$ cat src/rtl/mod_counter_div.sv
// rtl/mod_counter_div.sv - programmable modulo counter with terminal-count pulse and divided output
module mod_counter_div #(
    parameter int WIDTH    = 8,
    parameter bit SATURATE = 1'b0
) (
    input  logic             clk,
    input  logic             rst,
    input  logic             en,
    input  logic             up,
    input  logic             load,
    input  logic [WIDTH-1:0] load_val,
    input  logic [WIDTH-1:0] max_val,
    output logic [WIDTH-1:0] count,
    output logic             tc,
    output logic             div_out
);

    localparam logic [WIDTH-1:0] ZERO = '0;
    localparam logic [WIDTH-1:0] ONE  = WIDTH'(1);

    logic [WIDTH-1:0] count_nxt;
    logic             tc_nxt;
    logic             div_nxt;

    // Terminal conditions for each direction; compares avoid any overflow past max_val.
    logic up_term;
    logic dn_above;
    logic dn_term;

    assign up_term  = (count >= max_val);
    assign dn_above = (count > max_val);
    assign dn_term  = (count == ZERO);

    // Next-state selection: load beats enable, enable beats hold; tc only survives one step.
    always_comb begin
        count_nxt = count;
        tc_nxt    = 1'b0;
        div_nxt   = div_out;
        if (load) begin
            count_nxt = (load_val > max_val) ? max_val : load_val;
        end else if (en) begin
            if (up) begin
                if (up_term) begin
                    tc_nxt = 1'b1;
                    if (SATURATE) begin
                        count_nxt = max_val;
                    end else begin
                        count_nxt = ZERO;
                        div_nxt   = ~div_out;
                    end
                end else begin
                    count_nxt = count + ONE;
                end
            end else begin
                if (dn_above) begin
                    // Out-of-range after max_val was lowered: snap back into range quietly.
                    count_nxt = max_val;
                end else if (dn_term) begin
                    tc_nxt = 1'b1;
                    if (SATURATE) begin
                        count_nxt = ZERO;
                    end else begin
                        count_nxt = max_val;
                        div_nxt   = ~div_out;
                    end
                end else begin
                    count_nxt = count - ONE;
                end
            end
        end
    end

    // Output registers; every output is a flop so downstream logic sees no input glitches.
    always_ff @(posedge clk or posedge rst) begin
        if (rst) begin
            count   <= ZERO;
            tc      <= 1'b0;
            div_out <= 1'b0;
        end else begin
            count   <= count_nxt;
            tc      <= tc_nxt;
            div_out <= div_nxt;
        end
    end

endmodule

$ cat config.mk
export PLATFORM = asap7
export DESIGN_NAME = mod_counter_div
export DESIGN_NICKNAME = d
export VERILOG_FILES = /design/src/rtl/mod_counter_div.sv
export SDC_FILE = /design/constraint.sdc
export NUM_CORES = 1
export LEC_CHECK = 0
export BUFFER_PORTS_ARGS = -buffer_cell BUFx2_ASAP7_75t_R
export CAP_MARGIN = 20
export CORE_MARGIN = 1
export CORE_UTILIZATION = 40
export CORNER = TC
export CTS_BUF_LIST = BUFx4_ASAP7_75t_R
export DETAILED_ROUTE_END_ITERATION = 7
export SLEW_MARGIN = 20
export SYNTH_ARGS = -nofsm -noshare
export SYNTH_HDL_FRONTEND = slang
export SYNTH_SLANG_ARGS = --single-unit
$ cat constraint.sdc
# times in ps, capacitances in fF
create_clock -name clk -period 830 [get_ports clk]
set_input_delay 83 -clock clk [delete_from_list [all_inputs] [get_ports clk]]
set_output_delay 83 -clock clk [all_outputs]
set_load 5 [all_outputs]
$ cat asap7_excerpts/config.mk
# Some lines of asap7/config.mk
# A value set with ?= is a default, which the design's own settings replace.
export DONT_USE_CELLS          = *x1p*_ASAP7* *xp*_ASAP7*
export DONT_USE_CELLS          += SDF* ICG*
export MIN_ROUTING_LAYER       ?= M2
export MIN_CLK_ROUTING_LAYER   ?= M4
export MAX_ROUTING_LAYER       ?= M7
$ cat asap7_excerpts/tech.lef
# Some lines of asap7/lef/asap7_tech_1x_201209.lef
LAYER M2
  TYPE ROUTING ;
  DIRECTION HORIZONTAL ;
  WIDTH 0.018 ;
  PITCH 0.045 0.036 ;
END M2
LAYER M3
  TYPE ROUTING ;
  DIRECTION VERTICAL ;
  PITCH 0.036 ;
  WIDTH 0.018 ;
END M3
LAYER M4
  TYPE ROUTING ;
  DIRECTION HORIZONTAL ;
  PITCH 0.048 ;
  WIDTH 0.024 ;
END M4
LAYER M5
  TYPE ROUTING ;
  DIRECTION VERTICAL ;
  PITCH 0.048 ;
  WIDTH 0.024 ;
END M5
LAYER M6
  TYPE ROUTING ;
  DIRECTION HORIZONTAL ;
  PITCH 0.064 ;
  WIDTH 0.032 ;
END M6
LAYER M7
  TYPE ROUTING ;
  DIRECTION VERTICAL ;
  PITCH 0.064 ;
  WIDTH 0.032 ;
  TYPE ROUTING ;
  DIRECTION VERTICAL ;
END M7
# Some lines of asap7/lef/asap7sc7p5t_28_R_1x_220121a.lef
SITE asap7sc7p5t
  CLASS CORE ;
  SIZE 0.054 BY 0.270 ;
END asap7sc7p5t
$ cat asap7_excerpts/setRC.tcl
# Some lines of asap7/setRC.tcl
# Resistance in kohm and capacitance in fF, per um of wire. Final timing uses extracted values instead.
set_layer_rc -layer M2 -resistance 4.62311E-02 -capacitance 1.84542E-01
set_layer_rc -layer M3 -resistance 3.63251E-02 -capacitance 1.53955E-01
set_layer_rc -layer M4 -resistance 2.03083E-02 -capacitance 1.89434E-01
set_layer_rc -layer M5 -resistance 1.93005E-02 -capacitance 1.71593E-01
set_layer_rc -layer M6 -resistance 1.18619E-02 -capacitance 1.76146E-01
set_layer_rc -layer M7 -resistance 1.25311E-02 -capacitance 1.47030E-01
set_wire_rc -signal -resistance 3.23151E-02 -capacitance 1.73323E-01
set_wire_rc -clock -resistance 5.13971E-02 -capacitance 1.44549E-01
$ cat asap7_excerpts/cells.lib
/* Parts of the Liberty data used for synthesis and timing (excerpt, values as in the source).
   Cells: for some kinds of gate, the type with the most total area after synthesis of the first
   run. It also covers part of the worst setup path after layout of the first run. Some of that
   path's arcs have their delay table, with only the index points near the path's slews and loads.
   Where several tables fit an arc's edges, the slowest sets its delay; tables that set no delay on
   this path are left out. Further tables are examples, with their first few index points only.
   Units and nominal conditions, the same in each file, are given once. Other cells, attributes and
   tables are omitted. */
/* asap7/lib/NLDM/asap7sc7p5t_AO_RVT_TT_nldm_211120.lib.gz */
library (asap7sc7p5t_AO_RVT_TT_nldm_211120) {
  delay_model : table_lookup;
  capacitive_load_unit (1,ff);
  leakage_power_unit : "1pW";
  time_unit : "1ps";
  voltage_unit : "1V";
  input_threshold_pct_fall : 50;
  input_threshold_pct_rise : 50;
  nom_temperature : 25;
  nom_voltage : 0.7;
  output_threshold_pct_fall : 50;
  output_threshold_pct_rise : 50;
  slew_lower_threshold_pct_fall : 10;
  slew_lower_threshold_pct_rise : 10;
  slew_upper_threshold_pct_fall : 90;
  slew_upper_threshold_pct_rise : 90;
  operating_conditions (PVT_0P7V_25C) {
    process : 1;
    temperature : 25;
    voltage : 0.7;
  }
  lu_table_template (delay_template_7x7_x1) {
    variable_1 : input_net_transition;
    variable_2 : total_output_net_capacitance;
  }
  cell (AO21x1_ASAP7_75t_R) {
    area : 0.08748;
    leakage_power () {
      value : 121.333;
    }
    pin (Y) {
      direction : output;
      function : "(A1 * A2) + (B)";
      timing () {
        related_pin : "A1";
        timing_sense : positive_unate;
        timing_type : combinational;
        cell_rise (delay_template_7x7_x1) {
          index_1 ("40, 80");
          index_2 ("0.72, 1.44");
          values ( \
            "23.2077, 26.5691", \
            "27.6701, 31.1322" \
          );
        }
      }
    }
    pin (A1) {
      direction : input;
      capacitance : 0.556025;
    }
    pin (A2) {
      direction : input;
      capacitance : 0.57002;
    }
    pin (B) {
      direction : input;
      capacitance : 0.570737;
    }
  }
  cell (AO21x2_ASAP7_75t_R) {
    area : 0.10206;
    pin (Y) {
      direction : output;
      function : "(A1 * A2) + (B)";
      timing () {
        related_pin : "B";
        timing_sense : positive_unate;
        timing_type : combinational;
        when : "(!A1 * A2)";
        cell_rise (delay_template_7x7_x1) {
          index_1 ("5, 10, 20");
          index_2 ("11.52, 23.04, 46.08");
          values ( \
            "36.4369, 59.3044, 104.916", \
            "38.2107, 61.1493, 106.752", \
            "41.5236, 64.4069, 110.035" \
          );
        }
      }
    }
    pin (A1) {
      direction : input;
      capacitance : 0.556339;
    }
    pin (A2) {
      direction : input;
      capacitance : 0.5718;
    }
    pin (B) {
      direction : input;
      capacitance : 0.572446;
    }
  }
}
/* asap7/lib/NLDM/asap7sc7p5t_OA_RVT_TT_nldm_211120.lib.gz */
library (asap7sc7p5t_OA_RVT_TT_nldm_211120) {
  cell (OA211x2_ASAP7_75t_R) {
    area : 0.11664;
    leakage_power () {
      value : 158.446;
    }
    pin (Y) {
      direction : output;
      function : "(A1 * B * C) + (A2 * B * C)";
    }
    pin (A1) {
      direction : input;
      capacitance : 0.488092;
    }
    pin (A2) {
      direction : input;
      capacitance : 0.516908;
    }
    pin (B) {
      direction : input;
      capacitance : 0.393812;
    }
    pin (C) {
      direction : input;
      capacitance : 0.404454;
    }
  }
}
/* asap7/lib/NLDM/asap7sc7p5t_SEQ_RVT_TT_nldm_220123.lib */
library (asap7sc7p5t_SEQ_RVT_TT_nldm_220123) {
  lu_table_template (delay_template_7x7) {
    variable_1 : input_net_transition;
    variable_2 : total_output_net_capacitance;
  }
  power_lut_template (passive_power_template_7x1) {
    variable_1 : input_transition_time;
  }
  cell (DFFASRHQNx1_ASAP7_75t_R) {
    area : 0.37908;
    leakage_power () {
      value : 288.555;
    }
    pin (QN) {
      direction : output;
      function : "IQN";
      timing () {
        related_pin : "CLK";
        timing_sense : non_unate;
        timing_type : rising_edge;
        cell_rise (delay_template_7x7) {
          index_1 ("10, 20, 40");
          index_2 ("5.76, 11.52, 23.04");
          values ( \
            "80.8384, 105.117, 151.12", \
            "84.197, 108.496, 154.343", \
            "89.7751, 114.05, 160.054" \
          );
        }
      }
    }
    pin (CLK) {
      direction : input;
      capacitance : 0.462899;
      internal_power () {
        when : "(!D * !RESETN * !SETN * !QN)";
        rise_power (passive_power_template_7x1) {
          index_1 ("5, 10, 20");
          values ( \
            "0.267014, 0.264108, 0.259228" \
          );
        }
      }
    }
    pin (D) {
      direction : input;
      capacitance : 0.561679;
    }
    pin (RESETN) {
      direction : input;
      capacitance : 0.73979;
    }
    pin (SETN) {
      direction : input;
      capacitance : 1.07945;
    }
    ff (IQN,IQNN) {
      clear : "!SETN";
      clocked_on : "CLK";
      next_state : "!D";
      preset : "!RESETN";
    }
  }
}
/* asap7/lib/NLDM/asap7sc7p5t_SIMPLE_RVT_TT_nldm_211120.lib.gz */
library (asap7sc7p5t_SIMPLE_RVT_TT_nldm_211120) {
  lu_table_template (delay_template_7x7_x1) {
    variable_1 : input_net_transition;
    variable_2 : total_output_net_capacitance;
  }
  cell (AND4x2_ASAP7_75t_R) {
    area : 0.11664;
    pin (Y) {
      direction : output;
      function : "(A * B * C * D)";
      timing () {
        related_pin : "A";
        timing_sense : positive_unate;
        timing_type : combinational;
        cell_rise (delay_template_7x7_x1) {
          index_1 ("10, 20, 40");
          index_2 ("1.44, 2.88, 5.76");
          values ( \
            "33.7858, 38.5448, 46.2172", \
            "36.3414, 41.0881, 48.7521", \
            "42.2259, 46.9299, 54.574" \
          );
        }
      }
    }
    pin (A) {
      direction : input;
      capacitance : 0.594102;
    }
    pin (B) {
      direction : input;
      capacitance : 0.551155;
    }
    pin (C) {
      direction : input;
      capacitance : 0.548683;
    }
    pin (D) {
      direction : input;
      capacitance : 0.565816;
    }
  }
  cell (NAND2x1_ASAP7_75t_R) {
    area : 0.08748;
    leakage_power () {
      value : 91.2355;
    }
    pin (Y) {
      direction : output;
      function : "(!A) + (!B)";
    }
    pin (A) {
      direction : input;
      capacitance : 0.990183;
    }
    pin (B) {
      direction : input;
      capacitance : 0.990331;
    }
  }
  cell (XNOR2x2_ASAP7_75t_R) {
    area : 0.16038;
    leakage_power () {
      value : 236.537;
    }
    pin (Y) {
      direction : output;
      function : "(A * B) + (!A * !B)";
    }
    pin (A) {
      direction : input;
      capacitance : 0.972655;
    }
    pin (B) {
      direction : input;
      capacitance : 0.940348;
    }
  }
  cell (XOR2x1_ASAP7_75t_R) {
    area : 0.17496;
    pin (Y) {
      direction : output;
      function : "(A * !B) + (!A * B)";
      timing () {
        related_pin : "A";
        timing_sense : positive_unate;
        timing_type : combinational;
        when : "!B";
        cell_rise (delay_template_7x7_x1) {
          index_1 ("40, 80, 160, 320");
          index_2 ("0.72, 1.44");
          values ( \
            "26.7859, 29.843", \
            "33.1497, 36.1852", \
            "41.6368, 44.7842", \
            "52.1704, 55.5787" \
          );
        }
      }
    }
    pin (A) {
      direction : input;
      capacitance : 1.519;
    }
    pin (B) {
      direction : input;
      capacitance : 1.52258;
    }
  }
}
Word level (Yosys, flattened, before mapping)

Cells that the tools add are included.

Output and inout port bits: 10
Logic and storage cells: 33
Input port bits: 21
Flip-flop bits (word level): 10

Reductions and logical operators: 4
Add/sub/neg operators: 2
Mux-type cells: 17
Equal/unequal tests: 2
Order comparisons: 3
Bitwise gates (word level): 2

Operator list:

| operator                                                            | number |
|---|---|
| 8-bit two-way mux                                                   | 7 |
| 8-bit > comparator                                                  | 2 |
| 1-bit two-way mux                                                   | 10 |
| 8-bit by 1-bit adder with 8-bit output (second input constant)      | 1 |
| 8-bit greater-or-equal comparator                                   | 1 |
| 8-bit logical NOT                                                   | 1 |
| 8-bit by 1-bit subtractor with 8-bit output (second input constant) | 1 |
| 5-bit AND reduction                                                 | 1 |
| 2-bit nonzero test                                                  | 2 |
| 2-bit by 1-bit != test with 1-bit output (second input constant)    | 1 |
| 2-bit != test (second input constant)                               | 1 |
| 1-bit NOT                                                           | 2 |

Depth between registers and ports, before layout

Gate-level depths: netlist of the first run.

Depth after elaboration: 6
Mapped depth: 9
Mapped depth without buffers: 7

Least setup slack after synthesis of the first run

OpenSTA, ideal clock, no wires.

Path type: input -> register
Start: in max_val[1]
End: reg count[6]
Required time: 802.2 ps
Data arrival time: 299.0 ps
Library setup time: 27.8 ps
Path buffers: 1
Setup slack: 503.1 ps
Stages: 8
Cells stage by stage: BUFx6f > XNOR2x2 > AND4x1 > AND3x1 > AOI211x1 > OR3x1 > OA211x2 > AOI221x1

Longest elaborated chain between the ends: 5
Elaborated cells between the ends (all ways): 9
Classes of those cells: 3 x order compare; 6 x mux

RTL lines:

| item                                                                           | line   | text |
|---|---|---|
| from (decl)                                                                    | 12     | `input logic [WIDTH-1:0] max_val,` |
| 8-bit > comparator / 8-bit greater-or-equal comparator (equally long branches) | 31, 30 |  |
| 8-bit two-way mux, on equally long branches                                    | 55, 43 |  |
| 8-bit two-way mux                                                              | 42     | `if (up) begin` |
| 8-bit two-way mux                                                              | 41     | `end else if (en) begin` |
| 8-bit two-way mux *                                                            | 39     | `if (load) begin` |
| to (signal assigned)                                                           | 80     | `count <= count_nxt;` |
| to (decl)                                                                      | 13     | `output logic [WIDTH-1:0] count,` |

Every way passes the cells marked *; elsewhere a longest branch is shown, timed or not. The select of a mux whose other input is x is not followed.
A chain may end at the register's enable or synchronous reset.

Worst setup path in the final report of the first run

Start: reg count[5]
End: reg count[5]

Longest elaborated chain between the ends: 6
Elaborated cells between the ends (all ways): 11
Classes of those cells: 2 x add/sub; 2 x order compare; 6 x mux; 1 x reduce/logical

RTL lines:

| item                                                                                    | line   | text |
|---|---|---|
| 8-bit by 1-bit subtractor with 8-bit output / 8-bit logical NOT (equally long branches) | 67, 32 |  |
| 8-bit two-way mux                                                                       | 58     | `end else if (dn_term) begin` |
| 8-bit two-way mux                                                                       | 55     | `if (dn_above) begin` |
| 8-bit two-way mux *                                                                     | 42     |  |
| 8-bit two-way mux *                                                                     | 41     |  |
| 8-bit two-way mux *                                                                     | 39     |  |

Marks and branches as above.

Use of the excerpt's cells after synthesis of the first run

Instances and area:

| library cell     | number | area of all instances (um2) |
|---|---|---|
| DFFASRHQNx1      | 10     | 3.791 |
| XNOR2x2          | 13     | 2.085 |
| AO21x1           | 16     | 1.400 |
| NAND2x1          | 14     | 1.225 |
| OA211x2          | 10     | 1.166 |
| XOR2x1           | 3      | 0.525 |
| AND4x2           | 2      | 0.233 |
| AO21x2           | 1      | 0.102 |
| other types (35) | 119    | 13.195 |
| total            | 188    | 23.722 |

Worst setup path after layout of the first run, arc by arc

Extracted parasitics: loads include the wires, and delays are computed at the effective capacitance, not at the whole load.

Path type: register -> register
Clock arrival at the launching flip-flop: 46.5 ps

Arcs:

| library cell | arc     | edge in and out | wire delay to the input (ps) | input transition (ps) | fanout | load (fF) | arc delay (ps) | arrival at the output (ps) |
|---|---|---|---|---|---|---|---|---|
| DFFASRHQNx1  | CLK->QN | rise->rise      | 0.0                          | 13.8                  | 9      | 8.82      | 94.3           | 140.7 |
| XOR2x1       | A->Y    | rise->rise      | 0.9                          | 92.5                  | 1      | 0.75      | 34.6           | 176.2 |
| AND4x2       | A->Y    | rise->rise      | 0.1                          | 25.1                  | 2      | 2.83      | 42.2           | 218.5 |
| AND5x2       | A->Y    | rise->rise      | 0.4                          | 23.4                  | 2      | 1.25      | 35.0           | 254.0 |
| AO21x2       | B->Y    | rise->rise      | 0.1                          | 15.7                  | 14     | 13.12     | 42.4           | 296.4 |
| AO21x1       | A1->Y   | rise->rise      | 1.5                          | 65.4                  | 1      | 0.60      | 25.5           | 323.4 |
| AO221x1      | B1->Y   | rise->rise      | 0.0                          | 11.1                  | 1      | 0.80      | 25.2           | 348.6 |
| AND4x1       | D->Y    | rise->rise      | 0.1                          | 14.3                  | 1      | 0.63      | 30.7           | 379.4 |

Data arrival time: 379.4 ps
Required time: 860.3 ps
Setup slack: 480.8 ps

==> run summary, run 1 <==
fin crit share: 42.1%
clock skew: 1.64 ps
Yosys top cell by area: DFFASRHQNx1
max-cap violations: 0
final setup vio count: 0
Area Overhead vs Synth: 10.8%
Compound-Gate Fraction of Synth Area: 29.5%
Distinct cells, synth: 43
CTS tree: done
Setup CP Type: flip-flop to flip-flop
area of the multi-input gates: 16.8 sq um
sequential element share of the synthesized area: 16.0%
simple-gate area share of the yosys netlist: 21.4%
status: finished clean
synth top area cells: DFFASRHQNx1, XNOR2x2, AO21x1
crit-path max FO: 14
first-pass GRT wire length: 801 um
largest net degree at the start of global routing: 15
Final Net Count: 241
vias in the first global route: 1689
Initial DRC Count: 38
xor and xnor area share after synthesis: 17.2%
num ports: 31
post-CTS resize count: 0
ant diodes: 0
Synth top cells by count: INVx1, AO21x1, NAND2x1, XNOR2x2
row count: 28
IO Port Bufs: 30
Max-slew headroom: 68.0%
Achievable Freq: 2860 MHz
Sink Count: 10
Post-Synthesis Cells: 188
HPWL Detailed: 406 um
routed vias: 1785
fillcell total: 338
Skew-Pair Late Insertion Delay: 47 ps
post-CTS setup buffer count: 0
PD cells: 3330 nW/um^2
Placed Area: 26.0 sq um
# H-tree levels: 1
Final Non-Filler Cells: 274
clk root buf: BUFx4
die area: 94.1 sq um
CTS buffer count: 3
starting density of the core: 40.9%
grt ovf: 0
Post-DRT Antenna Nets: 0
register clock-pin slew on the reported worst setup and hold paths: 14 ps
Core ar.: 58.0 sq um
Design Area, Final: 26.3 sq um
Setup Total Neg Slack: 0 ps
largest family of logic cells by synthesized area: compound AO/OA/AOI/OAI gates
endpoint type of the worst setup path: flip-flop
Worst Hold Class: input pin to async pin
RSZ-0062 raised after global routing: no
Reg area: 3.79 sq um
WP data required: 860 ps
synthesized cell area: 23.7 sq um
most frequent cell after synthesis: INVx1
min Tclk post-route: 349 ps
DRC: 0
r2r setup slk: 481 ps
Die W: 9.70 um
adder-cell share of the synthesized area: 2.89%
1st-pass router iterations: 4
#FFs+latches synth: 10
FFs w/ async S/R, synth: 100%
Placed Instances: 271
clk buf depth: 2
Total Wirelength: 500 um
Die Y: 9.70 um
count of final hold-check violations: 0
via-per-instance ratio: 6.51
Static Leak: 17.0 nW
Worst-Margin Slew: 103 ps
GRT Total Usage: 6.49%
Slew Viols, Final: 0
top_reg_cell synth: DFFASRHQNx1
VDD IR-drop max: 589 uV
Final Core Density: 45.3%
arrival time at the worst endpoint: 379 ps
yosys warns: 1
wire per inst: 1.82 um
mean post-synth cell area: 0.126 sq um
share of the synthesized area in the top cell type: 16.0%
GPL Wtd Cong: 0.541
element type at the critical path start: flip-flop
layout cell share with drive strength beyond 1: 40.8%
Post-CTS Hold Fix Bufs: 0
[registers in the layout, indices dropped and copies added (netlist names)]
| register | flops |
|---|---|
| count | 8 |
| tc | 1 |
| div_out | 1 |
[power by group]
group	total, mW	switching [mW]	internal, mW
clock	0.0110	0.00452	0.00648
sequential	0.0228	0.00669	0.0161
combinational	0.0537	0.0269	0.0267
total	0.0875	0.0381	0.0493
[per-layer routing]
metal	vias to the layer above	track usage, %	wire length, um
M7	-	0	0
M6	0	0	0
M5	0	1.28	12
M4	10	1.60	35
M3	104	13.5	247
M2	974	14.9	205
M1	697	-	-
[final cells by class]
cell class	count	share of cell area [%]
clock buffer	3	1.16
multi-input combinational	140	64.1
timing repair buffer	30	8.32
sequential	10	14.4
inverter	25	4.16
tie	10	1.66
tap	56	6.21
[critical path, cell delays in order, from the launching register on]
cell and delay (ps):
DFFASRHQNx1 94, XOR2x1 35, AND4x2 42, AND5x2 35, AO21x2 42, AO21x1 25, AO221x1 25, AND4x1 31
[final timing paths]
path,from,depth (start not counted),end
setup / recovery,count[5],7,count[5]
hold / removal,rst,2,tc
setup reg to reg,count[5],7,count[5]
hold reg to reg,div_out,1,div_out
max in group asynchronous,rst,2,count[7]
min in group clk,en,3,count[0]
[kinds of logic after synthesis]
kind of cell | count (synthesis)
xor gates and xnor gates | 25
adders and majority gates | 5
other | 1
AOI/OAI and AO/OA | 58
buffers and inverters | 37
and+or+nand+nor | 52
DFF | 10
[stage by stage]
| stage | total power, mW | setup slack, ps | hold WS [ps] |
|---|---|---|---|
| floorplan | 0.0741 | 503 | 76.3 |
| global placement | 0.0769 | 461 | 78.4 |
| detailed placement | 0.0769 | 460 | 79.2 |
| CTS | 0.0877 | 481 | 54.0 |
| global route | 0.0905 | 470 | 55.4 |
| finish | 0.0875 | 481 | 53.5 |
[placed cells by master (no fill, tap or decap), types with 2 or more instances in the layout]
cell type,synthesis,routed
AND2x2,5,5
AND3x1,6,6
AND4x1,2,2
AND4x2,2,2
AO21x1,16,16
AO221x1,8,8
AOI211x1,2,2
AOI21x1,8,8
AOI22x1,2,2
BUFx2,2,30
BUFx4,0,3
DFFASRHQNx1,10,10
INVx1,25,25
MAJx2,3,3
MAJx3,2,2
NAND2x1,14,14
NAND2x2,2,2
NOR2x1,4,4
OA211x2,10,10
OA21x2,2,2
OAI21x1,4,4
OR2x2,4,4
OR3x1,8,8
TIEHIx1,1,10
XNOR2x1,2,2
XNOR2x2,13,13
XOR2x1,3,3
XOR2x2,7,7
No activity file was read; power rests on OpenSTA's default activity.
==> inputs of run 2 (changes only) <==
- clock period: 830 -> 290 ps (I/O delays scaled with it)
==> run 2 against run 1 <==
The run now ends with setup timing unresolved. Combinational power increased to 3.7 times the previous value. Sequential power increased by 130%. Global-route usage increased by 0.71 points. Critical path type unchanged. Critical endpoint unchanged. Largest cell class unchanged.
==> run summary, run 2 (same netlist as run 1, synthesis figures left out) <==
element type at the critical path start: flip-flop
clock skew: 2.00 ps
row count: 28
wire per inst: 1.69 um
status: complete, but fails checks
Slew Viols, Final: 0
r2r startpoint: count[6]
sequential power share: 18.1%
Min Hold Slack: 12.9 ps
GPL Wtd Cong: 0.529
Net Sw Power: 0.120 mW
Initial DRC Count: 41
first-pass GRT wire length: 870 um
Die W: 9.70 um
endpoint type of the worst setup path: flip-flop
register clock-pin slew on the reported worst setup and hold paths: 16 ps
WP data required: 323 ps
die area: 94.1 sq um
fillcell total: 342
Die Y: 9.70 um
Core ar.: 58.0 sq um
clk root buf: BUFx4
GRT Total Usage: 7.20%
grt ovf: 0
max-cap violations: 0
IO Port Bufs: 30
clk buf depth: 2
vias in the first global route: 1864
layout cell share with drive strength beyond 1: 51.5%
Worst Hold Class: input pin to async pin
crit path from: count[6]
most frequent cells in the layout: BUFx3, BUFx2, INVx1, AO21x1, NAND2x1
Reg area: 3.79 sq um
CP Cell Sequence: XOR2x1 > AND4x2 > AND5x2 > AO21x2 > AO21x1 > AO221x1 > AND4x1
Achievable Freq: 3330 MHz
HPWL Detailed: 441 um
num ports: 31
Max-slew headroom: 73.8%
Worst-Margin Slew: 83.9 ps
critical path's top delay family: simple AND/OR/NAND/NOR gates
failing checks: setup timing
Static Leak: 22.5 nW
VDD IR-drop max: 2000 uV
Sw Ratio: 41.7%
routed vias: 2006
Crit-path slowest cell: DFFASRHQNx1
ant diodes: 0
WP buf/inv: 0
min Tclk post-route: 300 ps
clock power share: 12.3%
area of the multi-input gates: 17.4 sq um
DRC: 0
Total Wirelength: 536 um
crit-path max FO: 7
arrival time at the worst endpoint: 333 ps
commonest non-fill, non-tap cell in the layout: BUFx3
final setup vio count: 6
via-per-instance ratio: 6.31
Area Overhead vs Synth: 28.9%
count of final hold-check violations: 0
Skew-Pair Late Insertion Delay: 49 ps
worst setup margin: -10.3 ps
Int Pwr: 0.169 mW
# H-tree levels: 1
Setup CP Type: flip-flop to flip-flop
RSZ-0062 raised after global routing: yes
Largest regs: count x8, div_out x1, tc x1
Critical Path Max Stage Delay: 68 ps
1st-pass router iterations: 3
Post-DRT Antenna Nets: 0
PD cells: 9450 nW/um^2
power share of the combinational group: 69.6%
CTS buffer count: 3
Placed Instances: 308
fin crit share: 104%
CTS tree: done
largest register by flop count: count
Sink Count: 10
max reg flops: 8
largest net degree at the start of global routing: 11
Setup Total Neg Slack: -48.1 ps
starting density of the core: 40.9%
Final Non-Filler Cells: 318
Final Net Count: 284
-- run 2: per-stage QoR --
| step | utilization (%) | total power, mW | worst slack [ps] | area (sq um) |
|---|---|---|---|---|
| 5_1_grt | 52.7 | 0.298 | -15.4 | 30.6 |
| 4_1_cts | 52.6 | 0.289 | -8.97 | 30.5 |
| 3_3_place_gp | 50.6 | 0.248 | -21.5 | 29.3 |
| 2_1_floorplan | - | 0.212 | -29.6 | 24.1 |
| 6_report | 52.7 | 0.289 | -10.3 | 30.6 |
| 3_5_place_dp | 50.6 | 0.248 | -25.4 | 29.3 |
-- run 2: timing repair --
action	4_1_cts	5_1_grt
endpoints found under the hold margin	10	0
setup buffers	2	1
pin swaps	7	7
gates cloned	2	0
setup endpoints to repair	8	9
hold buffers	1	0
resized for setup	5	0
-- run 2: area by class of cell --
cell class	instances	share of cell area, %
clock buffer	3	1.00
clock inverter	1	0.191
inverter	25	3.58
multi-input combinational	142	56.8
sequential	10	12.4
tap	56	5.34
tie	10	1.43
timing repair buffer	71	19.2
-- run 2: per-layer routing --
metal / track usage (%) / wire (um) / vias up
M1: - / - / 788
M2: 15.9 / 188 / 1071
M3: 15.1 / 276 / 126
M4: 1.48 / 55 / 21
M5: 2.29 / 16 / 0
M6: 0 / 0 / 0
M7: 0 / 0 / -
-- run 2: worst paths after layout --
kind / slack [ps] / cells after the start / endpoint
worst max-delay path: -10 / 7 / count[5]
worst min-delay path: 13 / 3 / tc
worst max register to register: -10 / 7 / count[5]
worst min register to register: 78 / 1 / div_out
max in group asynchronous: 256 / 3 / count[3]
min in group clk: 21 / 3 / count[0]
-- run 2: worst reg2reg max path: cells and delay by family (launching register included) --
family | cells | stage delay (ps)
simple gates | 3 | 110
compound gates | 3 | 76
flops | 1 | 68
xor+xnor | 1 | 30
-- run 2: power by group through the flow --
stage	clock, mW	sequential [mW]	combinational (mW)
finish	0.0355	0.0524	0.201
global route	0.0361	0.0530	0.209
CTS	0.0352	0.0524	0.201
detailed placement	0	0.0531	0.195
global placement	0	0.0530	0.195
floorplan	0	0.0535	0.159
==> inputs of run 3 (changes only) <==
- clock period: 290 -> 280 ps (I/O delays scaled with it)
==> run 3 against run 2 <==
The run still ends with setup timing unresolved. First-iteration DRC count fell by 41%. Die area stayed put. Worst setup slack lost 11 ps. Sequential cell count is the same. Clock-buffer cell count unchanged. Global-route usage down 0.14 points. Wire length down 0.19%. Critical endpoint is now count[3]. Highest routed layer unchanged.
==> run summary, run 3 (same netlist as run 1, synthesis figures left out) <==
WP data required: 310 ps
Skew-Pair Late Insertion Delay: 47 ps
Sink Count: 10
wire per inst: 1.68 um
element type at the critical path start: flip-flop
ant diodes: 0
arrival time at the worst endpoint: 330 ps
routed vias: 1945
Place WS: -35.6 ps
Worst Hold Class: input pin to async pin
layout cell share with drive strength beyond 1: 51.1%
Die W: 9.70 um
CTS tree: done
clk root buf: BUFx4
register clock-pin slew on the reported worst setup and hold paths: 15 ps
Final Non-Filler Cells: 318
max-cap violations: 0
Area Overhead vs Synth: 29.4%
Placed Instances: 310
VDD IR-drop max: 1730 uV
Die Y: 9.70 um
die area: 94.1 sq um
Max-slew headroom: 73.6%
endpoint type of the worst setup path: flip-flop
status: complete, but fails checks
Initial DRC Count: 24
max reg flops: 8
clock power share: 11.0%
RSZ-0062 raised after global routing: yes
row count: 28
via-per-instance ratio: 6.12
clock skew: 1.80 ps
HPWL Detailed: 450 um
fillcell total: 321
Post-DRT Antenna Nets: 0
Achievable Freq: 3320 MHz
num ports: 31
Min Hold Slack: 14.4 ps
fin crit share: 107%
vias in the first global route: 1802
worst setup margin: -20.8 ps
largest register by flop count: count
min Tclk post-route: 301 ps
largest net degree at the start of global routing: 11
Int Pwr: 0.177 mW
Core ar.: 58.0 sq um
failing checks: setup timing
GPL Wtd Cong: 0.536
GRT Total Usage: 7.06%
Slew Viols, Final: 0
crit-path max FO: 7
CTS buffer count: 3
IO Port Bufs: 30
starting density of the core: 40.9%
Largest regs: count x8, div_out x1, tc x1
Setup CP Type: flip-flop to flip-flop
1st-pass router iterations: 3
first-pass GRT wire length: 868 um
power share of the combinational group: 70.9%
# H-tree levels: 1
Worst-Margin Slew: 84.4 ps
Reg area: 3.79 sq um
final setup vio count: 9
sequential power share: 18.1%
grt ovf: 0
PD cells: 9740 nW/um^2
commonest non-fill, non-tap cell in the layout: BUFx3
Total Wirelength: 535 um
Final Net Count: 285
Net Sw Power: 0.122 mW
Static Leak: 22.9 nW
DRC: 0
most frequent cells in the layout: BUFx3, BUFx2, INVx1, AO21x1, NAND2x1
Sw Ratio: 40.8%
overall power: 0.299 mW
area of the multi-input gates: 17.3 sq um
clk buf depth: 2
count of final hold-check violations: 0
[run 3: changes by cell type in the layout (fill, tap and decap cells not counted), sizes merged]
cell / delta
BUF: +1
INV: -1
[run 3: area by class of cell]
cell class                      count  area share (%)
Tap cell                           56            5.32
Clock buffer                        3           0.997
Timing Repair Buffer               72            20.0
Tie cell                           10            1.42
Sequential cell                    10            12.3
Multi-Input combinational cell    142            56.4
Inverter                           25            3.56
[run 3: what timing repair did]
| action | CTS | global route |
|---|---|---|
| gates resized for setup | 6 | 1 |
| pin swaps | 12 | 3 |
| hold buffers | 1 | 0 |
| endpoints found under the hold margin | 10 | 0 |
| cloned | 2 | 0 |
| endpoints found under the setup margin | 9 | 9 |
| setup buffers | 1 | 1 |
[run 3: stage by stage]
stage	utilization [%]	setup TNS, ps	area [sq um]
finish	53.0	-143	30.7
detailed placement	51.0	-265	29.6
CTS	52.7	-132	30.6
floorplan	-	-274	24.1
global placement	51.0	-244	29.6
global route	53.0	-198	30.7
[run 3: metal layers]
metal / vias up / track usage [%] / wire length [um]
M5: 0 / 1.80 / 16
M3: 86 / 14.8 / 273
M7: - / 0 / 0
M2: 1048 / 15.6 / 209
M6: 0 / 0 / 0
M1: 789 / - / -
M4: 22 / 1.77 / 36
[run 3: critical path: stages (launching register included)]
cell,delay (ps)
DFFASRHQNx1,68
XOR2x1,30
AND4x2,44
AND5x2,37
AO21x2,29
AO21x1,21
AO221x1,27
OA211x2,26
[run 3: path summary, 6_finish.rpt]
| check | start | slack (ps) | cells past startpoint | to |
|---|---|---|---|---|
| setup / recovery | count[6] | -21 | 7 | count[3] |
| hold / removal | rst | 14 | 3 | tc |
| setup reg to reg | count[6] | -21 | 7 | count[3] |
| hold reg to reg | div_out | 78 | 1 | div_out |
| max in group asynchronous | rst | 246 | 3 | count[0] |
| min in group clk | en | 22 | 3 | count[0] |
[run 3: power by group through the flow]
| stage | sequential, mW | clock (mW) | combinational (mW) |
|---|---|---|---|
| global route | 0.0546 | 0.0342 | 0.220 |
| finish | 0.0542 | 0.0327 | 0.212 |
| CTS | 0.0542 | 0.0327 | 0.210 |
| global placement | 0.0549 | 0 | 0.203 |
| floorplan | 0.0554 | 0 | 0.164 |
| detailed placement | 0.0549 | 0 | 0.204 |
